This run uses the ASAP7 PDK with modified .lib files. The gates' delay, capacitance and power values were changed, so the results differ from those of the original ASAP7. The other PDK files (.lef, .gds, wire RC) are unchanged.

## config.mk

```make
export PLATFORM = asap7
export DESIGN_NAME = pipe_stage_reg
export DESIGN_NICKNAME = d
export VERILOG_FILES = /design/src/rtl/pipe_pkg.sv /design/src/rtl/pipe_stat_counter.sv /design/src/rtl/pipe_stage_reg.sv
export SDC_FILE = /design/constraint.sdc
export NUM_CORES = 1
export LEC_CHECK = 0
export ABC_CLOCK_PERIOD_IN_PS = 285
export BUFFER_PORTS_ARGS = -buffer_cell BUFx2_ASAP7_75t_R
export CORE_UTILIZATION = 56
export CORNER = TC
export CTS_BUF_LIST = BUFx4_ASAP7_75t_R BUFx8_ASAP7_75t_R
export DETAILED_ROUTE_END_ITERATION = 8
export PLACE_DENSITY = 0.95
export SLEW_MARGIN = 20
export SYNTH_ARGS = -nofsm -noshare
export SYNTH_HDL_FRONTEND = slang
export SYNTH_SLANG_ARGS = --single-unit
export TC_NLDM_LIB_FILES = /design/modified/asap7sc7p5t_AO_RVT_TT_nldm_211120.lib /design/modified/asap7sc7p5t_INVBUF_RVT_TT_nldm_220122.lib /design/modified/asap7sc7p5t_OA_RVT_TT_nldm_211120.lib /design/modified/asap7sc7p5t_SIMPLE_RVT_TT_nldm_211120.lib /design/modified/asap7sc7p5t_SEQ_RVT_TT_nldm_220123.lib
```

## constraint.sdc

```tcl
# times in ps, capacitances in fF
create_clock -name clk -period 285 [get_ports clk]
set_clock_uncertainty 10 [all_clocks]
set_input_delay 0 -clock clk [delete_from_list [all_inputs] [get_ports clk]]
set_output_delay 0 -clock clk [all_outputs]
set_load 0.5 [all_outputs]
```

## src/rtl/pipe_pkg.sv

```systemverilog
// Shared definitions for the generic pipeline stage register.
// Holds the occupancy state encoding and the NOP / flush payload
// that every stage instance falls back to by default.
package pipe_pkg;

    // Occupancy of a stage register, encoded as the number of held entries.
    typedef enum logic [1:0] {
        ST_EMPTY = 2'd0,
        ST_ONE   = 2'd1,
        ST_TWO   = 2'd2
    } occ_e;

    // Default payload for an empty or flushed entry.
    // All-zero bits decode as a NOP in the datapaths this register serves.
    localparam logic [63:0] PIPE_NOP = 64'h0;

    // Number of entries held for a given main/skid valid pair.
    function automatic logic [1:0] occ_of(input logic main_v, input logic skid_v);
        return {1'b0, main_v} + {1'b0, skid_v};
    endfunction

endpackage

```

## src/rtl/pipe_stat_counter.sv

```systemverilog
// Saturating event counter used for the stage statistics.
// Counts cycles where inc is high; sticks at all-ones and clears only on rst.
module pipe_stat_counter #(
    parameter int CNT_W = 32
) (
    input  logic             clk,
    input  logic             rst,
    input  logic             inc,
    output logic [CNT_W-1:0] count
);

    logic [CNT_W-1:0] count_q;
    logic [CNT_W-1:0] count_d;

    // Next count: advance on inc unless already saturated.
    always_comb begin
        count_d = count_q;
        if (inc && (count_q != {CNT_W{1'b1}})) begin
            count_d = count_q + CNT_W'(1);
        end
    end

    // Count register with synchronous clear.
    always_ff @(posedge clk) begin
        if (rst) begin
            count_q <= '0;
        end else begin
            count_q <= count_d;
        end
    end

    assign count = count_q;

endmodule

```

## src/rtl/pipe_stage_reg.sv

```systemverilog
// Generic pipeline stage register with valid/ready handshake and a
// two-entry skid buffer (main + skid), plus flush and freeze controls.
// in_ready is derived from registered state and freeze/flush only, so no
// combinational path runs from out_ready back to in_ready.
// Optional statistics counters are built when PIPE_STAGE_REG_STATS_EN is
// defined; otherwise the counter ports are tied to zero.
module pipe_stage_reg
    import pipe_pkg::*;
#(
    parameter int                 DATA_W    = 64,
    parameter logic [DATA_W-1:0]  FLUSH_VAL = DATA_W'(PIPE_NOP),
    parameter int                 CNT_W     = 32
) (
    input  logic              clk,
    input  logic              rst,
    input  logic              flush,
    input  logic              freeze,
    input  logic              in_valid,
    output logic              in_ready,
    input  logic [DATA_W-1:0] in_data,
    output logic              out_valid,
    input  logic              out_ready,
    output logic [DATA_W-1:0] out_data,
    output logic [1:0]        occupancy,
    output logic [CNT_W-1:0]  stall_cnt,
    output logic [CNT_W-1:0]  bubble_cnt,
    output logic [CNT_W-1:0]  flush_cnt
);

    occ_e              state_q;
    occ_e              state_d;
    logic [DATA_W-1:0] main_data_q;
    logic [DATA_W-1:0] main_data_d;
    logic [DATA_W-1:0] skid_data_q;
    logic [DATA_W-1:0] skid_data_d;

    logic main_valid;
    logic skid_valid;
    logic in_fire;
    logic out_fire;

    // The state encoding is the entry count, so the valids fall out of it.
    assign main_valid = (state_q != ST_EMPTY);
    assign skid_valid = (state_q == ST_TWO);

    assign in_ready  = ~skid_valid & ~freeze & ~flush;
    assign out_valid =  main_valid & ~freeze & ~flush;
    assign in_fire   = in_valid  & in_ready;
    assign out_fire  = out_valid & out_ready;

    // Invalid entries already hold FLUSH_VAL; the mux keeps out_data
    // well-defined even if that invariant were ever broken.
    assign out_data  = main_valid ? main_data_q : FLUSH_VAL;
    assign occupancy = occ_of(main_valid, skid_valid);

    // Next-state and payload selection; flush beats freeze beats handshake.
    always_comb begin
        state_d     = state_q;
        main_data_d = main_data_q;
        skid_data_d = skid_data_q;
        if (flush) begin
            state_d     = ST_EMPTY;
            main_data_d = FLUSH_VAL;
            skid_data_d = FLUSH_VAL;
        end else if (!freeze) begin
            case (state_q)
                ST_EMPTY: begin
                    if (in_fire) begin
                        state_d     = ST_ONE;
                        main_data_d = in_data;
                    end
                end
                ST_ONE: begin
                    if (in_fire && out_fire) begin
                        // Pass-through: the new word replaces the departing one.
                        main_data_d = in_data;
                    end else if (in_fire) begin
                        // Downstream stalled this cycle; park the word in skid.
                        state_d     = ST_TWO;
                        skid_data_d = in_data;
                    end else if (out_fire) begin
                        state_d     = ST_EMPTY;
                        main_data_d = FLUSH_VAL;
                    end
                end
                ST_TWO: begin
                    // Full: in_ready is low, only draining is possible.
                    if (out_fire) begin
                        state_d     = ST_ONE;
                        main_data_d = skid_data_q;
                        skid_data_d = FLUSH_VAL;
                    end
                end
                default: begin
                    // Unused encoding: recover to a clean empty register.
                    state_d     = ST_EMPTY;
                    main_data_d = FLUSH_VAL;
                    skid_data_d = FLUSH_VAL;
                end
            endcase
        end
    end

    // Occupancy FSM and payload registers with synchronous reset.
    always_ff @(posedge clk) begin
        if (rst) begin
            state_q     <= ST_EMPTY;
            main_data_q <= FLUSH_VAL;
            skid_data_q <= FLUSH_VAL;
        end else begin
            state_q     <= state_d;
            main_data_q <= main_data_d;
            skid_data_q <= skid_data_d;
        end
    end

`ifdef PIPE_STAGE_REG_STATS_EN
    // Index 0: stall, 1: bubble, 2: flush of a non-empty register.
    logic [2:0]       stat_inc;
    logic [CNT_W-1:0] stat_cnt [3];

    assign stat_inc[0] =  main_valid & (freeze | ~out_ready);
    assign stat_inc[1] = ~main_valid & out_ready & ~freeze;
    assign stat_inc[2] =  flush & (state_q != ST_EMPTY);

    for (genvar gi = 0; gi < 3; gi++) begin : g_stat
        pipe_stat_counter #(
            .CNT_W (CNT_W)
        ) u_cnt (
            .clk   (clk),
            .rst   (rst),
            .inc   (stat_inc[gi]),
            .count (stat_cnt[gi])
        );
    end

    assign stall_cnt  = stat_cnt[0];
    assign bubble_cnt = stat_cnt[1];
    assign flush_cnt  = stat_cnt[2];
`else
    assign stall_cnt  = '0;
    assign bubble_cnt = '0;
    assign flush_cnt  = '0;
`endif

endmodule
```

## asap7_excerpts/config.mk

```make
# Excerpt of asap7/config.mk
# The design's config.mk overrides what is set with ?=.
export DONT_USE_CELLS          = *x1p*_ASAP7* *xp*_ASAP7*
export DONT_USE_CELLS          += SDF* ICG*
export IO_PLACER_H             ?= M4
export IO_PLACER_V             ?= M5
export MIN_ROUTING_LAYER       ?= M2
export MIN_CLK_ROUTING_LAYER   ?= M4
export MAX_ROUTING_LAYER       ?= M7
```

## asap7_excerpts/tech.lef

```lef
# Excerpt of asap7/lef/asap7_tech_1x_201209.lef
LAYER M2
  TYPE ROUTING ;
  DIRECTION HORIZONTAL ;
  WIDTH 0.018 ;
  PITCH 0.045 0.036 ;
END M2
LAYER M3
  TYPE ROUTING ;
  DIRECTION VERTICAL ;
  PITCH 0.036 ;
  WIDTH 0.018 ;
END M3
LAYER M4
  TYPE ROUTING ;
  DIRECTION HORIZONTAL ;
  PITCH 0.048 ;
  WIDTH 0.024 ;
END M4
LAYER M5
  TYPE ROUTING ;
  DIRECTION VERTICAL ;
  PITCH 0.048 ;
  WIDTH 0.024 ;
END M5
LAYER M6
  TYPE ROUTING ;
  DIRECTION HORIZONTAL ;
  PITCH 0.064 ;
  WIDTH 0.032 ;
END M6
LAYER M7
  TYPE ROUTING ;
  DIRECTION VERTICAL ;
  PITCH 0.064 ;
  WIDTH 0.032 ;
  TYPE ROUTING ;
  DIRECTION VERTICAL ;
END M7
# Excerpt of asap7/lef/asap7sc7p5t_28_R_1x_220121a.lef
SITE asap7sc7p5t
  CLASS CORE ;
  SIZE 0.054 BY 0.270 ;
END asap7sc7p5t
```

## asap7_excerpts/setRC.tcl

```tcl
# Excerpt of asap7/setRC.tcl
# Resistance in kohm and capacitance in fF, per um of wire. Final timing uses extracted values instead.
set_layer_rc -layer M2 -resistance 4.62311E-02 -capacitance 1.84542E-01
set_layer_rc -layer M3 -resistance 3.63251E-02 -capacitance 1.53955E-01
set_layer_rc -layer M4 -resistance 2.03083E-02 -capacitance 1.89434E-01
set_layer_rc -layer M5 -resistance 1.93005E-02 -capacitance 1.71593E-01
set_layer_rc -layer M6 -resistance 1.18619E-02 -capacitance 1.76146E-01
set_layer_rc -layer M7 -resistance 1.25311E-02 -capacitance 1.47030E-01
set_wire_rc -signal -resistance 3.23151E-02 -capacitance 1.73323E-01
set_wire_rc -clock -resistance 5.13971E-02 -capacitance 1.44549E-01
```

## asap7_excerpts/modified/cells.lib

```liberty
/* modified .lib: these are not the original PDK's values */
/* Excerpt of the modified library that the flow read. Cells: for some kinds of gate, the type with
   the most instances after synthesis (run 1). It also covers part of the worst setup path after
   layout (run 1). Delay tables are given for some arcs of that path, cut to the rows and columns
   near its slews and loads. Of an arc's conditions, only those that set its delay on the path are
   kept. The other tables are samples, cut to their first index points. All files have the units and
   conditions of the first. Everything else is left out. */
/* /design/modified/asap7sc7p5t_AO_RVT_TT_nldm_211120.lib (modified) */
library (asap7sc7p5t_AO_RVT_TT_nldm_211120) {
  delay_model : table_lookup;
  capacitive_load_unit (1,ff);
  leakage_power_unit : "1pW";
  time_unit : "1ps";
  voltage_unit : "1V";
  input_threshold_pct_fall : 50;
  input_threshold_pct_rise : 50;
  nom_voltage : 0.7;
  output_threshold_pct_fall : 50;
  output_threshold_pct_rise : 50;
  slew_lower_threshold_pct_fall : 10;
  slew_lower_threshold_pct_rise : 10;
  slew_upper_threshold_pct_fall : 90;
  slew_upper_threshold_pct_rise : 90;
  lu_table_template (delay_template_7x7_x1) {
    variable_1 : input_net_transition;
    variable_2 : total_output_net_capacitance;
  }
  cell (AO22x1_ASAP7_75t_R) {
    area : 0.13122;
    leakage_power () {
      value : 76.7725;
    }
    pin (Y) {
      direction : output;
      function : "(A1 * A2) + (B1 * B2)";
      timing () {
        related_pin : "B1";
        timing_sense : positive_unate;
        timing_type : combinational;
        when : "(!A1 * A2 * B2)";
        cell_fall (delay_template_7x7_x1) {
          index_1 ("20, 40, 80");
          index_2 ("0.72, 1.44");
          values ( \
            "21.2053, 23.5897", \
            "25.6455, 28.0351", \
            "32.4046, 34.9096" \
          );
        }
      }
    }
    pin (A1) {
      direction : input;
      capacitance : 0.459142;
    }
    pin (A2) {
      direction : input;
      capacitance : 0.502548;
    }
    pin (B1) {
      direction : input;
      capacitance : 0.488226;
    }
    pin (B2) {
      direction : input;
      capacitance : 0.520834;
    }
  }
}
/* /design/modified/asap7sc7p5t_INVBUF_RVT_TT_nldm_220122.lib (modified) */
library (asap7sc7p5t_INVBUF_RVT_TT_nldm_211120) {
  lu_table_template (delay_template_7x7_x1) {
    variable_1 : input_net_transition;
    variable_2 : total_output_net_capacitance;
  }
  cell (BUFx2_ASAP7_75t_R) {
    area : 0.0729;
    leakage_power () {
      value : 88.6769;
    }
    pin (Y) {
      direction : output;
      function : "A";
    }
    pin (A) {
      direction : input;
      capacitance : 0.518251;
    }
  }
  cell (BUFx3_ASAP7_75t_R) {
    area : 0.08748;
    pin (Y) {
      direction : output;
      function : "A";
      timing () {
        related_pin : "A";
        timing_sense : positive_unate;
        timing_type : combinational;
        cell_fall (delay_template_7x7_x1) {
          index_1 ("10, 20");
          index_2 ("5.76, 11.52");
          values ( \
            "22.3777, 28.5165", \
            "25.735, 31.718" \
          );
        }
      }
    }
    pin (A) {
      direction : input;
      capacitance : 0.610702;
    }
  }
  cell (INVx1_ASAP7_75t_R) {
    area : 0.04374;
    leakage_power () {
      value : 36.8343;
    }
    pin (Y) {
      direction : output;
      function : "!A";
      timing () {
        related_pin : "A";
        timing_sense : negative_unate;
        timing_type : combinational;
        cell_rise (delay_template_7x7_x1) {
          index_1 ("5, 10");
          index_2 ("0.72, 1.44");
          values ( \
            "6.21643, 8.85712", \
            "7.82942, 10.4543" \
          );
        }
      }
    }
    pin (A) {
      direction : input;
      capacitance : 0.595131;
    }
  }
}
/* /design/modified/asap7sc7p5t_OA_RVT_TT_nldm_211120.lib (modified) */
library (asap7sc7p5t_OA_RVT_TT_nldm_211120) {
  lu_table_template (delay_template_7x7_x1) {
    variable_1 : input_net_transition;
    variable_2 : total_output_net_capacitance;
  }
  power_lut_template (power_template_7x7_x1) {
    variable_1 : input_transition_time;
    variable_2 : total_output_net_capacitance;
  }
  cell (OA211x2_ASAP7_75t_R) {
    area : 0.11664;
    leakage_power () {
      value : 91.8987;
    }
    pin (Y) {
      direction : output;
      function : "(A1 * B * C) + (A2 * B * C)";
      timing () {
        related_pin : "B";
        timing_sense : positive_unate;
        timing_type : combinational;
        when : "(A1 * A2 * C)";
        cell_fall (delay_template_7x7_x1) {
          index_1 ("5, 10, 20");
          index_2 ("1.44, 2.88, 5.76");
          values ( \
            "35.7918, 39.8811, 46.4377", \
            "37.5721, 41.6957, 48.2137", \
            "40.9385, 45.0422, 51.6044" \
          );
        }
      }
      internal_power () {
        related_pin : "C";
        when : "(!A1 * A2 * B)";
        rise_power (power_template_7x7_x1) {
          index_1 ("5, 10");
          index_2 ("1.44, 2.88, 5.76");
          values ( \
            "0.173328, 0.179022, 0.186296", \
            "0.171513, 0.177335, 0.185108" \
          );
        }
      }
    }
    pin (A1) {
      direction : input;
      capacitance : 0.47833;
    }
    pin (A2) {
      direction : input;
      capacitance : 0.50657;
    }
    pin (B) {
      direction : input;
      capacitance : 0.385936;
    }
    pin (C) {
      direction : input;
      capacitance : 0.396365;
    }
  }
}
/* /design/modified/asap7sc7p5t_SIMPLE_RVT_TT_nldm_211120.lib (modified) */
library (asap7sc7p5t_SIMPLE_RVT_TT_nldm_211120) {
  lu_table_template (delay_template_7x7_x1) {
    variable_1 : input_net_transition;
    variable_2 : total_output_net_capacitance;
  }
  power_lut_template (power_template_7x7_x1) {
    variable_1 : input_transition_time;
    variable_2 : total_output_net_capacitance;
  }
  cell (AND2x2_ASAP7_75t_R) {
    area : 0.08748;
    leakage_power () {
      value : 134.807;
    }
    pin (Y) {
      direction : output;
      function : "(A * B)";
      timing () {
        related_pin : "A";
        timing_sense : positive_unate;
        timing_type : combinational;
        cell_fall (delay_template_7x7_x1) {
          index_1 ("20, 40, 80");
          index_2 ("1.44, 2.88");
          values ( \
            "28.47, 31.9553", \
            "35.9074, 39.4931", \
            "47.0508, 50.901" \
          );
        }
      }
      internal_power () {
        related_pin : "B";
        rise_power (power_template_7x7_x1) {
          index_1 ("5, 10");
          index_2 ("1.44, 2.88");
          values ( \
            "0.157587, 0.164722", \
            "0.154544, 0.1616" \
          );
        }
      }
    }
    pin (A) {
      direction : input;
      capacitance : 0.449493;
    }
    pin (B) {
      direction : input;
      capacitance : 0.489479;
    }
  }
  cell (NAND2x1_ASAP7_75t_R) {
    area : 0.08748;
    leakage_power () {
      value : 47.4425;
    }
    pin (Y) {
      direction : output;
      function : "(!A) + (!B)";
      timing () {
        related_pin : "A";
        timing_sense : negative_unate;
        timing_type : combinational;
        cell_rise (delay_template_7x7_x1) {
          index_1 ("5, 10");
          index_2 ("0.72, 1.44");
          values ( \
            "11.2073, 14.4086", \
            "13.0599, 16.3663" \
          );
        }
      }
    }
    pin (A) {
      direction : input;
      capacitance : 0.990183;
    }
    pin (B) {
      direction : input;
      capacitance : 0.990331;
    }
  }
  cell (NOR2x1_ASAP7_75t_R) {
    area : 0.08748;
    leakage_power () {
      value : 64.009;
    }
    pin (Y) {
      direction : output;
      function : "(!A * !B)";
      timing () {
        related_pin : "A";
        timing_sense : negative_unate;
        timing_type : combinational;
        cell_rise (delay_template_7x7_x1) {
          index_1 ("5, 10");
          index_2 ("0.72, 1.44, 2.88");
          values ( \
            "6.83716, 8.90402, 12.9758", \
            "7.94484, 10.028, 14.1209" \
          );
        }
      }
    }
    pin (A) {
      direction : input;
      capacitance : 0.881197;
    }
    pin (B) {
      direction : input;
      capacitance : 0.895118;
    }
  }
  cell (OR4x1_ASAP7_75t_R) {
    area : 0.10206;
    leakage_power () {
      value : 50.6313;
    }
    pin (Y) {
      direction : output;
      function : "(A) + (B) + (C) + (D)";
      timing () {
        related_pin : "C";
        timing_sense : positive_unate;
        timing_type : combinational;
        cell_fall (delay_template_7x7_x1) {
          index_1 ("10, 20");
          index_2 ("0.72, 1.44");
          values ( \
            "45.167, 50.1332", \
            "47.6333, 52.6181" \
          );
        }
      }
    }
    pin (A) {
      direction : input;
      capacitance : 0.751181;
    }
    pin (B) {
      direction : input;
      capacitance : 0.695337;
    }
    pin (C) {
      direction : input;
      capacitance : 0.690199;
    }
    pin (D) {
      direction : input;
      capacitance : 0.714712;
    }
  }
  cell (TIELOx1_ASAP7_75t_R) {
    area : 0.04374;
    leakage_power () {
      value : 0.761571;
    }
    pin (L) {
      direction : output;
      function : "0";
    }
  }
  cell (XNOR2x2_ASAP7_75t_R) {
    area : 0.16038;
    leakage_power () {
      value : 177.403;
    }
    pin (Y) {
      direction : output;
      function : "(A * B) + (!A * !B)";
      timing () {
        related_pin : "A";
        timing_sense : positive_unate;
        timing_type : combinational;
        when : "B";
        cell_rise (delay_template_7x7_x1) {
          index_1 ("5, 10, 20");
          index_2 ("1.44, 2.88, 5.76");
          values ( \
            "15.6409, 18.2805, 22.8136", \
            "16.4655, 19.1048, 23.6388", \
            "18.0713, 20.7018, 25.2189" \
          );
        }
      }
    }
    pin (A) {
      direction : input;
      capacitance : 1.23527;
    }
    pin (B) {
      direction : input;
      capacitance : 1.19424;
    }
  }
}
/* /design/modified/asap7sc7p5t_SEQ_RVT_TT_nldm_220123.lib (modified) */
library (asap7sc7p5t_SEQ_RVT_TT_nldm_220123) {
  lu_table_template (delay_template_7x7) {
    variable_1 : input_net_transition;
    variable_2 : total_output_net_capacitance;
  }
  power_lut_template (passive_power_template_7x1) {
    variable_1 : input_transition_time;
  }
  cell (DFFHQNx1_ASAP7_75t_R) {
    area : 0.2916;
    leakage_power () {
      value : 105.679;
    }
    pin (QN) {
      direction : output;
      function : "IQN";
      timing () {
        related_pin : "CLK";
        timing_sense : non_unate;
        timing_type : rising_edge;
        cell_fall (delay_template_7x7) {
          index_1 ("10, 20");
          index_2 ("0.72, 1.44, 2.88");
          values ( \
            "37.2369, 41.3695, 47.9396", \
            "39.8213, 43.9551, 50.5239" \
          );
        }
      }
    }
    pin (CLK) {
      direction : input;
      capacitance : 0.579178;
      internal_power () {
        when : "(!D * !QN)";
        fall_power (passive_power_template_7x1) {
          index_1 ("5, 10");
          values ( \
            "0.550884, 0.547589" \
          );
        }
      }
    }
    pin (D) {
      direction : input;
      capacitance : 0.681763;
    }
    ff (IQN,IQNN) {
      clocked_on : "CLK";
      next_state : "!D";
    }
  }
}
```

# results with the modified .lib
======== After elaboration in Yosys (flattened, before gate mapping) ========
Index checks and enable logic that the tools add are counted.
word-level totals
  memories kept ........................... 0
  bits in writable memories ............... 0
  latch bits .............................. 0
  bits in read-only memories .............. 0
  flip-flop bits (word level) ............. 130
  output and inout port bits .............. 164
  logic and storage cells ................. 45
cells by class
  multipliers ............................. 0
  shifts and indexed selects .............. 0
  bitwise gates (word level) .............. 10
  mux-type cells .......................... 15
  eq/ne operators ......................... 9
  reduce and logical (&&, ||, !) cells .... 7
  magnitude comparators ................... 0
  add/subtract/negate cells ............... 1
  divide/modulo/power cells ............... 0
operators by type and width
  operator                                               number
  2-to-1 mux 64 bit                                      7
  case mux 64 bit (3 select lines)                       2
  AND reduction 5 bit                                    3
  2-to-1 mux 2 bit                                       5
  inequality test 3 bit, second input constant           3
  AND 1 bit                                              6
  inequality test 2 bit, second input constant           3
  case mux 2 bit (3 select lines)                        1
  NOT 1 bit                                              4
  adder 1 x 1 -> 2 bit                                   1
  == test 2 x 1 -> 1 bit, second input constant          1
  == test 2 bit, second input constant                   1
  logical NOT 2 bit                                      1
  inequality test 2 x 1 -> 1 bit, second input constant  1
  nonzero test 2 bit                                     1
  OR reduction 2 bit                                     1
  logical AND 1 bit                                      1

======== Depth between registers and ports, before layout ========
Gate-level depths: netlist (run 1).
  word-level depth ........................ 8
  depth in mapped cells ................... 8
  mapped depth without buffers ............ 5

======== Worst setup path after synthesis (run 1) ========
OpenSTA, ideal clock, no wires.
  path type ............................... register -> register
  start ................................... reg state_q[0]
  end ..................................... reg main_data_q[23]
  library setup time ...................... 5.5 ps
  period minus slack after synthesis ...... 260.9 ps
  path buffers ............................ 3
  path slack .............................. 24.1 ps
  arrival ................................. 245.4 ps
  cell stages (with the launch flop) ...... 9
  cells stage by stage .................... DFFHQNx1 > BUFx6f > AND3x1 > AOI21x1 > OA22x2 > BUFx6f > BUFx6f > OR4x1 > OA211x2
on the way
  word-level cells in the longest chain between the ends .. 8
  elaborated cells between the ends (all ways) .. 19
  classes of those cells .................. eq/ne (6); mux (2); bitwise (7); reduce/logical (4)
ends and longest elaborated chain
  what                                                                                             line                                        RTL
  start, declared                                                                                  pipe_stage_reg.sv:30                        occ_e state_q;
  start signal, assigned                                                                           pipe_stage_reg.sv:111                       state_q <= state_d;
  == test 2 bit                                                                                    pipe_stage_reg.sv:44, pipe_stage_reg.sv:66
  NOT 1 bit                                                                                        pipe_stage_reg.sv:46                        assign in_ready = ~skid_valid & ~freeze & ~flush;
  AND 1 bit (2 in series)                                                                          pipe_stage_reg.sv:46
  AND 1 bit                                                                                        pipe_stage_reg.sv:48                        assign in_fire = in_valid & in_ready;
  logical AND 1 bit                                                                                pipe_stage_reg.sv:74                        if (in_fire && out_fire) begin
  inequality test 3 bit (no source line) / 2-to-1 mux 64 bit (equally long branches)               n/a
  AND reduction 5 bit (no source line) / case mux 64 bit (3 select lines) (equally long branches)  n/a
  end signal, assigned                                                                             pipe_stage_reg.sv:112                       main_data_q <= main_data_d;
  end, declared                                                                                    pipe_stage_reg.sv:32                        logic [DATA_W-1:0] main_data_q;
Parallel ways exist; a longest one is shown, timed or not.
A chain may end at the register's enable or synchronous reset.

======== Worst setup path in the final report (run 1) ========
  start ................................... reg state_q[1]
  end ..................................... reg main_data_q[53]
The elaborated chain is that of the path after synthesis.

======== Cells and area after synthesis (run 1), for the excerpt's cell types ========
instances and area
  cell type                      number  area of all instances (um^2)
  AND2x2                         195     17.059
  BUFx2                          179     13.049
  INVx1                          132     5.774
  DFFHQNx1                       130     37.908
  OA211x2                        129     15.047
  OR4x1                          65      6.634
  AO22x1                         64      8.398
  NOR2x1                         8       0.700
  BUFx3                          2       0.175
  XNOR2x2                        1       0.160
  NAND2x1                        1       0.087
  TIELOx1                        1       0.044
  types not in the excerpt (10)  85      8.165
  all cells                      992     113.199

======== Cell delays on the worst setup path of the routed design (run 1) ========
Extracted parasitics: loads include the wires, and delays are computed at the effective capacitance, not at the whole load.
start of the path
  path type ............................... register -> register
  launch clock arrival .................... 71.8 ps
arc by arc
  cell type  pins     edges       wire delay to the input (ps)  slew at the input (ps)  fanout  load capacitance (fF)  cell delay (ps)  arrival at the output (ps)
  DFFHQNx1   CLK->QN  rise->fall  0.0                           16.7                    2       1.30                   42.2             114.1
  BUFx3      A->Y     fall->fall  0.1                           18.7                    13      10.25                  29.5             143.7
  AND2x2     A->Y     fall->fall  0.3                           26.8                    2       2.00                   32.3             176.3
  BUFx6f     A->Y     fall->fall  0.1                           13.7                    55      39.02                  29.5             205.9
  AO22x1     B1->Y    fall->fall  18.3                          74.4                    1       1.33                   33.5             257.7
  OR4x1      C->Y     fall->fall  0.2                           12.1                    1       0.75                   45.9             303.8
  OA211x2    B->Y     fall->fall  0.1                           19.6                    1       0.78                   38.9             342.8
at the end point
  arrival ................................. 342.9 ps
  required time ........................... 339.7 ps
  path slack .............................. -3.1 ps

# results with the modified .lib
==> metrics, run 1 <==
HP Start=in_data[12]; VDD IR max=0.00360 V; multi-input logic area=55.3 um2; Leak Pwr=93.5 nW; Worst setup startpoint=state_q[1]; max cap viols=0; placer congestion estimate=0.537; routed vias=9,962; drt wl/cell=2.05 um; Clock Latency Late Sink=73 ps; port bufs=137; Reg clk slew, reported paths=18 ps; fin util=69.8%; clk buf depth=2; Synth cell types=22; residual DRC count=0; Fin. Hold Viols=0; first-pass GRT wire length=4.48 mm; Vias/cell=7.13; max-slew violation count=0; Power Density=8370 nW/um2; CORE AREA=199 um2; gr ovfl total=0; Sum Neg Setup Slack=-5.75 ps; Die ar.=263 um2; TritonCTS Buffers=17; maximum clock frequency=3470 MHz; Switching Share=29.5%; class of the worst hold path=in2reg; Tot Pwr=1.16 mW; TritonCTS clock tree=done; Slew @ Worst Pin=250 ps; Ant. Diodes=0; max incr delay on CP=46 ps; Max H-tree Level=4; Synth Area per Inst=0.114 um2; IO Count=234; crit path cell chain=BUFx3 -> AND2x2 -> BUFx6f -> AO22x1 -> OR4x1 -> OA211x2; die height=16.2 um; Seq/Total Area, Yosys=33.5%; Syn Inst Count=992; share of layout cells above drive strength 1=56.4%; Worst Setup Slack, final=-3.15 ps; drt total wl=2.86 mm; Worst path slowest cell=OR4x1; mapped cell area=113 um2; Reg power frac=45.6%; worst rel slew slack=21.8%; Sw Pwr=0.343 mW; status=complete, but fails checks; FF+latch area=37.9 um2; placed cell count=1,166; post-layout min period=288 ps; Crit Path Max Fanout=55; DR pass1 iterations=4; combinational cell fraction of total power=13.0%; Setup crit end kind=flop; final-stage net count=1,350; fin crit share=101%; Starting DRT DRC Count=285; Fin Hold WS=1.44 ps; CTS Sinks=130; failing checks=setup timing; Initial Util=57.0%; Cell Int Power=0.818 mW; critical path arrival=343 ps; post-DP HPWL=1.59 mm; CP required=340 ps; Post-DRT Antenna Nets=0; GRT Resource Usage Total=12.9%; Clock power frac=41.4%; Setup Viol. Count Final=3; top_reg_cell synth=DFFHQNx1; Synthesis Warnings=1; Non-Filler Instances=1,397; Die X=16.2 um; row cnt=52; largest net degree at the start of global routing=132; FF-to-FF setup slack=-3 ps; critical path startpoint category=flop; Setup CP Type=reg2reg; Root Driver=BUFx4; synthesis-to-layout area growth=22.6%; filler cell count=880; #FFs+latches synth=130; Async SR Flop Fraction=0%; R2R Path Start=state_q[1]; vias in the first global route=9,626
## metal layers
layer	wire, um	track usage (%)
M6	0	0
M4	376	3.51
M7	0	0
M3	1450	27.8
M2	856	25.9
M5	176	5.20
## state kept, by name, summed over array words and instances (netlist names)
| signal | cells |
|---|---|
| skid_data_q | 64 |
| main_data_q | 64 |
| state_q | 2 |
## layout by cell type (no fill, tap or decap), drive strengths merged
| cell | count |
|---|---|
| BUF | 379 |
| AND2 | 195 |
| INV | 146 |
| DFFHQN | 130 |
| OA211 | 129 |
| TIELO | 96 |
| OR4 | 65 |
| AO22 | 64 |
| AO21 | 64 |
| NOR2 | 8 |
| OA21 | 6 |
| AND3 | 2 |
| CKINVDC | 2 |
| NAND2 | 1 |
| AOI21 | 1 |
| OA22 | 1 |
| AND4 | 1 |
| OA31 | 1 |
| XNOR2 | 1 |
| AND5 | 1 |
## cells by family after synthesis
logic type,synth area share [%]
buffers and inverters,17.7
and+or+nand+nor,22.0
other,0.0386
xor gates and xnor gates,0.142
AOI/OAI and AO/OA,26.6
DFF,33.5
## what timing repair did
action	in CTS	in global routing
setup endpoints to repair	49	76
endpoints found under the hold margin	129	2
setup buffers	0	2
cloned	0	0
pin swaps	0	1
resized for setup	4	9
hold buffers	195	2
## critical path: cells and delay by family, from the launching register on
kind | cells | cell delay (ps)
buf+inv | 2 | 59
flops | 1 | 42
simple gates | 2 | 78
compound gates | 2 | 72
## cells in the mapped netlist (2+ instances only)
master    instances  area share, %
OR4x1            65            5.9
BUFx2           179             12
AND2x2          195             15
NOR2x1            8           0.62
OA211x2         129             13
OA21x2            6           0.54
BUFx6f            7           0.90
AO21x1           64            4.9
INVx1           132            5.1
BUFx3             2           0.15
AO22x1           64            7.4
AND3x1            2           0.15
DFFHQNx1        130             33
## through the flow
| stage | setup WS, ps | area, um2 |
|---|---|---|
| floorplan | 24.1 | 117 |
| global route | -2.58 | 139 |
| detailed placement | 9.80 | 119 |
| finish | -3.15 | 139 |
| global placement | 15.2 | 119 |
| CTS | 4.55 | 138 |
## final cells by class
cell class / instances / area share, %
tie cells: 96 / 3.03
repair buffers: 362 / 20.0
multi-input cells: 540 / 39.9
clock buffers: 17 / 2.09
flip-flops and latches: 130 / 27.3
well taps: 104 / 2.19
clock inverters: 15 / 1.24
inverters: 133 / 4.20
## final timing paths
| kind | endpoint | cells after the start |
|---|---|---|
| max | main_data_q[53] | 6 |
| min | main_data_q[12] | 5 |
| max reg2reg | main_data_q[53] | 6 |
| min reg2reg | main_data_q[40] | 2 |
## power by group through the flow
stage          registers [mW]  clock network [mW]  logic (mW)
3_3_place_gp            0.548                   0       0.111
2_1_floorplan           0.547                   0       0.106
4_1_cts                 0.530               0.478       0.144
3_5_place_dp            0.548                   0       0.112
5_1_grt                 0.529               0.496       0.157
6_report                0.530               0.481       0.151
Note: power is estimated with default switching activity, not from simulation.
==> run 2, diff against run 1 <==
--- a/config.mk
+++ b/config.mk
@@ -5,9 +5,10 @@
 export SDC_FILE = /design/constraint.sdc
 export NUM_CORES = 1
 export LEC_CHECK = 0
+export ABC_AREA = 1
 export ABC_CLOCK_PERIOD_IN_PS = 285
 export BUFFER_PORTS_ARGS = -buffer_cell BUFx2_ASAP7_75t_R
-export CORE_UTILIZATION = 56
+export CORE_UTILIZATION = 58
 export CORNER = TC
 export CTS_BUF_LIST = BUFx4_ASAP7_75t_R BUFx8_ASAP7_75t_R
 export DETAILED_ROUTE_END_ITERATION = 8
# results with the modified .lib
==> run 2 against run 1 <==
Net effect:
- the flow still finishes with violations (setup timing)
- worst setup slack worse by 6.8 ps
- combinational power is 130% higher
- register-to-register slack worse by 7 ps
- global-route usage increased by 0.85 points
- largest power group unchanged
==> metrics, run 2 <==
status=complete, but fails checks (unchanged); failing checks=setup timing (unchanged); reg-to-reg critical path endpoint=main_data_q[21] (was main_data_q[53]); Root Driver=BUFx4 (unchanged); Synth Area per Inst=0.114 um2 (about the same); final-stage net count=1,732 (was 1,350); Leak Pwr=96.6 nW (was 93.5 nW); top post-synthesis cells by count=377 x NOR2x1, 197 x INVx1, 197 x NOR3x1 (was 195 x AND2x2, 179 x BUFx2, 132 x INVx1); largest net degree at the start of global routing=71 (was 132); Crit Path Max Fanout=70 (was 55); worst rel slew slack=53.7% (was 21.8%); Setup crit end kind=flop (unchanged); hold path depth=8 (was 5); Final Cell Area=177 um2 (was 139 um2); Setup CP Type=reg2reg (unchanged); CORE AREA=241 um2 (was 199 um2); Post-DRT Antenna Nets=0 (unchanged); vias in the first global route=11,400 (was 9,626); clk buf depth=2 (unchanged); Synth area leader=DFFHQNx1 (unchanged); filler cell count=859 (was 880); critical path arrival=345 ps (was 343 ps); Vias/cell=6.64 (was 7.13); Setup Viol. Count Final=10 (was 3); Syn Inst Count=1,251 (was 992); drt wl/cell=2.12 um (was 2.05 um); max-slew violation count=0 (unchanged); DR WL M4=382 um (was 376 um); R2R Path Start=state_q[1] (unchanged); critical path startpoint category=flop (unchanged); share of layout cells above drive strength 1=31.6% (was 56.4%); port bufs=137 (unchanged); Die ar.=313 um2 (was 263 um2); Routed M3 length=2.04 mm (was 1.45 mm); CP required=335 ps (was 340 ps); Fin. Hold Viols=0 (unchanged); Worst Setup Slack, final=-9.92 ps (was -3.15 ps); Ant. Diodes=0 (unchanged); most common cell in the netlist=NOR2x1 (was AND2x2); Sum Neg Setup Slack=-39.6 ps (was -5.75 ps); first-pass GRT wire length=5.62 mm (was 4.48 mm); synthesis-to-layout area growth=23.9% (was 22.6%); GRT Resource Usage Total=13.7% (was 12.9%); Slew @ Worst Pin=148 ps (was 250 ps); multi-input logic area=81.4 um2 (was 55.3 um2); dpl ws=15.4 ps (was 9.80 ps); fin crit share=103% (was 101%); Die X=17.7 um (was 16.2 um); maximum clock frequency=3390 MHz (was 3470 MHz); Max H-tree Level=4 (unchanged); endpoint with the worst hold slack=skid_data_q[31] (was main_data_q[12]); routed vias=11,900 (was 9,962); Synth cell types=24 (was 22); FF-to-FF setup slack=-10 ps (was -3 ps); TritonCTS Buffers=17 (unchanged); Reg clk slew, reported paths=17 ps (was 18 ps); drt total wl=3.79 mm (was 2.86 mm); Seq/Total Area, Yosys=26.5% (was 33.5%); Async SR Flop Fraction=0% (unchanged); row cnt=57 (was 52); Synthesis Warnings=1 (unchanged); FF+latch area=37.9 um2 (unchanged); fin util=73.5% (was 69.8%); CTS Sinks=130 (unchanged); commonest non-fill, non-tap cell in the layout=BUFx2 (unchanged); #FFs+latches synth=130 (unchanged); Power Density=7720 nW/um2 (was 8370 nW/um2); HP Start=in_data[31] (was in_data[12]); mapped cell area=143 um2 (was 113 um2); residual DRC count=0 (unchanged); DR pass1 iterations=4 (unchanged); Placed Area=150 um2 (was 119 um2); Yosys top cell area share=26.5% (was 33.5%); post-layout min period=295 ps (was 288 ps); top_reg_cell synth=DFFHQNx1 (unchanged); class of the worst hold path=in2reg (unchanged); largest cells by area after synthesis=DFFHQNx1 27%, NOR2x1 23%, NOR3x1 22% (was DFFHQNx1 33%, AND2x2 15%, OA211x2 13%); highest-count cells in the layout ignoring fill and taps=451 x BUFx2, 376 x NOR2x1, 197 x INVx1 (was 333 x BUFx2, 193 x AND2x2, 132 x INVx1); DRT M2 WL=1.14 mm (was 856 um); Reg2Reg Depth=9 (was 6); gr ovfl total=0 (unchanged); IO Count=234 (unchanged); Fin Hold WS=2.30 ps (was 1.44 ps); post-DP HPWL=1.92 mm (was 1.59 mm); setup bufs post-CTS=0 (unchanged); Initial Util=59.3% (was 57.0%); Clock Latency Late Sink=73 ps (about the same); VDD IR max=0.00408 V (was 0.00360 V); max cap viols=0 (unchanged); TritonCTS clock tree=done (unchanged); die height=17.7 um (was 16.2 um); placer congestion estimate=0.557 (was 0.537); largest registers=main_data_q (64), skid_data_q (64), state_q (2) (unchanged); Starting DRT DRC Count=160 (was 285)
-- run 2: changes by cell type in the layout (fill, tap and decap cells not counted), moves of 64 or more --
cell,previous run,this run
AND2x2,193,4
AO22x1,64,0
AOI21x1,1,73
BUFx2,333,451
INVx1,132,197
NOR2x1,8,376
NOR3x1,0,196
OA211x2,129,0
OR4x1,65,0
-- run 2: layout make-up --
class | instances | share of cell area, %
clock buffer | 17 | 1.64
clock inverter | 15 | 0.625
inverter | 201 | 5.09
multi-input combinational | 732 | 46.0
sequential | 130 | 21.4
tap | 114 | 1.88
tie | 96 | 2.37
timing repair buffer | 484 | 21.1
-- run 2: cell families after synthesis --
logic type | synth area share (%)
buffers and inverters | 16.7
flip-flops | 26.5
AND/OR/NAND/NOR | 46.1
other | 0.0306
AO/OA/AOI/OAI | 10.7
-- run 2: per-stage QoR --
stage,total power [mW],cells
after floorplan,0.802,1346
after global routing,1.39,1789
after detailed placement,0.816,1443
after CTS,1.34,1771
final,1.37,1789
after global placement,0.813,1443
-- run 2: power by group --
| part | internal [mW] | switching (mW) |
|---|---|---|
| clock | 0.213 | 0.257 |
| combinational | 0.140 | 0.205 |
| sequential | 0.541 | 0.0110 |
-- run 2: worst max-delay path, cell delays in order, from the launching register on --
cell	delay (ps)
DFFHQNx1	52
INVx4	16
NOR2x2	14
BUFx10	41
AOI21x1	19
BUFx10	30
NOR2x1	18
BUFx2	21
NOR2x1	9
NOR2x1	10
-- run 2: worst max path at each step --
stage,endpoint,start,depth (start not counted)
floorplan,skid_data_q[23],state_q[1],11
global placement,skid_data_q[59],state_q[0],8
detailed placement,skid_data_q[19],state_q[0],7
CTS,main_data_q[14],state_q[0],9
global route,main_data_q[20],state_q[1],9
finish,main_data_q[21],state_q[1],9
-- run 2: per-layer routing --
layer / global-route usage (%) / up-vias / share of wire (%)
M7: 0 / - / 0
M6: 0 / 2 / 0
M5: 5.32 / 2 / 6.0
M4: 3.69 / 232 / 10
M3: 31.4 / 985 / 54
M2: 25.8 / 6207 / 30
M1: - / 4453 / -
-- run 2: repair_timing --
action                                  in CTS  in global routing
hold buffers                               296                 18
hold endpoints to repair                   130                 14
endpoints found under the setup margin       0                 82
resized for setup                            0                  7
==> run 3, diff against run 2 <==
--- a/config.mk
+++ b/config.mk
@@ -13,6 +13,8 @@
 export CTS_BUF_LIST = BUFx4_ASAP7_75t_R BUFx8_ASAP7_75t_R
 export DETAILED_ROUTE_END_ITERATION = 8
 export PLACE_DENSITY = 0.95
+export REMOVE_ABC_BUFFERS = 1
+export SKIP_CTS_REPAIR_TIMING = 1
 export SLEW_MARGIN = 20
 export SYNTH_ARGS = -nofsm -noshare
 export SYNTH_HDL_FRONTEND = slang
==> constraint.sdc (replaced) <==
# times in ps, capacitances in fF
create_clock -name clk -period 285 [get_ports clk]
set_clock_uncertainty 10 [all_clocks]
set_input_delay 14.25 -clock clk [delete_from_list [all_inputs] [get_ports clk]]
set_output_delay 14.25 -clock clk [all_outputs]
set_load 0.5 [all_outputs]
# results with the modified .lib
==> run 3 against run 2 <==
Net effect:
- routed wire length shrank 20%
- non-clock buffer count shrank 111
- largest cell class unchanged
- via count shrank 10%
- power shrank 1.9%
- the run still ends with setup timing unresolved
- count of clock-buffer cells in the layout is the same
- critical path depth shrank 4
- combinational power shrank 10%
- global-route usage shrank 3.1 points
- first-iteration DRC count shrank 6.3%
- sequential power is essentially flat
- flip-flop and latch count is the same
- final cell count shrank 6.2%
==> metrics, run 3 (synthesis gave the netlist of run 2 again) <==
combinational cell fraction of total power=23.1% (was 25.3%); gr ovfl total=0 (unchanged); Die X=17.7 um (unchanged); clk buf depth=2 (unchanged); drt total wl=3.04 mm (was 3.79 mm); Sw Pwr=0.462 mW (was 0.473 mW); maximum clock frequency=3260 MHz (was 3390 MHz); share of layout cells above drive strength 1=26.9% (was 31.6%); placer congestion estimate=0.543 (was 0.557); GRT Resource Usage Total=10.6% (was 13.7%); Placed Area=151 um2 (was 150 um2); Power Density=7840 nW/um2 (was 7720 nW/um2); Reg clk slew, reported paths=18 ps (was 17 ps); first-pass GRT wire length=4.45 mm (was 5.62 mm); Final Cell Area=171 um2 (was 177 um2); commonest non-fill, non-tap cell in the layout=NOR2x1 (was BUFx2); Root Driver=BUFx4 (unchanged); fin crit share=108% (was 103%); TritonCTS clock tree=done (unchanged); filler cell count=1,016 (was 859); class of the worst hold path=in2reg (unchanged); CP required=261 ps (was 335 ps); critical path arrival=283 ps (was 345 ps); routed vias=10,700 (was 11,900); worst rel slew slack=33.0% (was 53.7%); failing checks=setup timing (unchanged); Tot Pwr=1.34 mW (was 1.37 mW); Worst path top cell family by delay=buffers and inverters (unchanged); crit path cell chain=INVx5 -> NOR2x2 -> BUFx24 -> NOR2x1 -> BUFx2 (was INVx4 -> NOR2x2 -> BUFx10 -> AOI21x1 -> BUFx10 -> NOR2x1 -> BUFx2 -> NOR2x1 -> NOR2x1); Starting DRT DRC Count=150 (was 160); DRT M2 WL=1.05 mm (was 1.14 mm); Post-DRT Antenna Nets=0 (unchanged); TritonCTS Buffers=17 (unchanged); Leak Pwr=94.9 nW (was 96.6 nW); Routed M3 length=1.57 mm (was 2.04 mm); fin util=71.0% (was 73.5%); Setup crit end kind=primary output (was flop); status=complete, but fails checks (unchanged); Setup Viol. Count Final=60 (was 10); post-DP HPWL=1.89 mm (was 1.92 mm); DR WL M4=280 um (was 382 um); max-slew violation count=0 (unchanged); die height=17.7 um (unchanged); post-layout min period=307 ps (was 295 ps); max cap viols=0 (unchanged); Switching Share=34.4% (was 34.6%); Worst Setup Slack, final=-21.8 ps (was -9.92 ps); residual DRC count=0 (unchanged); Die ar.=313 um2 (unchanged); Fin. Hold Viols=0 (unchanged); hold path depth=7 (was 8); vias in the first global route=9,442 (was 11,400); largest net degree at the start of global routing=70 (was 71); dpl ws=17.9 ps (was 15.4 ps); Vias/cell=6.36 (was 6.64); Setup CP Type=reg2out (was reg2reg); largest registers=main_data_q (64), skid_data_q (64), state_q (2) (unchanged); Initial Util=59.3% (unchanged); CTS Sinks=130 (unchanged); Clock Latency Late Sink=74 ps (was 73 ps); final-stage net count=1,621 (was 1,732); Worst path slowest cell=DFFHQNx1 (unchanged); VDD IR max=0.00356 V (was 0.00408 V); DR pass1 iterations=4 (unchanged); port bufs=137 (unchanged); Clock power frac=35.9% (was 34.4%); CP bufs+invs=3 (was 4); Non-Filler Instances=1,678 (was 1,789); critical path startpoint category=flop (unchanged); highest-count cells in the layout ignoring fill and taps=376 x NOR2x1, 341 x BUFx2, 197 x NOR3x1 (was 451 x BUFx2, 376 x NOR2x1, 197 x INVx1); Crit Path Max Fanout=69 (was 70); Max H-tree Level=4 (unchanged); row cnt=57 (unchanged); Ant. Diodes=0 (unchanged); placed cell count=1,442 (was 1,443); Cell Int Power=0.880 mW (was 0.895 mW); drt wl/cell=1.81 um (was 2.12 um); CORE AREA=241 um2 (unchanged); synthesis-to-layout area growth=19.7% (was 23.9%); Slew @ Worst Pin=214 ps (was 148 ps); Worst path depth=5 (was 9); max incr delay on CP=53 ps (was 52 ps); Reg2Reg Depth=9 (unchanged); IO Count=234 (unchanged); Reg power frac=41.1% (was 40.4%)
[run 3: cell types whose count changed in the layout (fill, tap and decap cells not counted), sizes merged]
| cell | change |
|---|---|
| BUF | -111 |
| CKINVDC | +2 |
| INV | -2 |
[run 3: power groups by stage]
| stage | registers (mW) | logic (mW) | clock network (mW) |
|---|---|---|---|
| 6_report | 0.551 | 0.310 | 0.481 |
| 5_1_grt | 0.551 | 0.324 | 0.499 |
| 4_1_cts | 0.552 | 0.255 | 0.480 |
| 3_5_place_dp | 0.569 | 0.254 | 0 |
| 3_3_place_gp | 0.569 | 0.250 | 0 |
| 2_1_floorplan | 0.568 | 0.206 | 0 |
[run 3: path summary, 6_finish.rpt]
check	end	start	slack (ps)
min	main_data_q[59]	in_data[59]	0.3
max	out_data[23]	state_q[0]	-22
max reg2reg	main_data_q[32]	state_q[0]	-10
min reg2reg	main_data_q[43]	main_data_q[43]	40
[run 3: worst register-to-register path: stages (launching register included)]
cell and delay (ps):
DFFHQNx1 53, INVx5 14, NOR2x2 14, NOR3x1 36, AOI21x1 33, BUFx24 36, NOR3x1 59, INVx1 12
NOR2x1 8, NOR2x1 9
[run 3: layout make-up]
| class | instances | area, um2 | area share (%) |
|---|---|---|---|
| multi-input cells | 732 | 81.3 | 47.5 |
| clock buffers | 17 | 2.90 | 1.70 |
| repair buffers | 373 | 30.7 | 18.0 |
| flip-flops and latches | 130 | 37.9 | 22.1 |
| tie cells | 96 | 4.20 | 2.45 |
| clock inverters | 15 | 1.76 | 1.03 |
| inverters | 201 | 9.03 | 5.27 |
| well taps | 114 | 3.32 | 1.94 |
[run 3: per-layer routing]
layer,vias up,global-route usage [%],share of wire (%)
M1,4232,-,-
M2,5529,23.0,35
M3,749,22.0,52
M4,161,2.42,9.2
M5,2,3.92,4.6
M6,0,0,0
M7,-,0,0
[run 3: per-stage QoR]
step | hold WS, ps | setup TNS (ps)
after floorplan | 23.8 | -65064
after global placement | 40.1 | 0
after detailed placement | 40.2 | 0
after CTS | -36.7 | -67.9
after global routing | -0.0878 | -408
final | 0.291 | -568
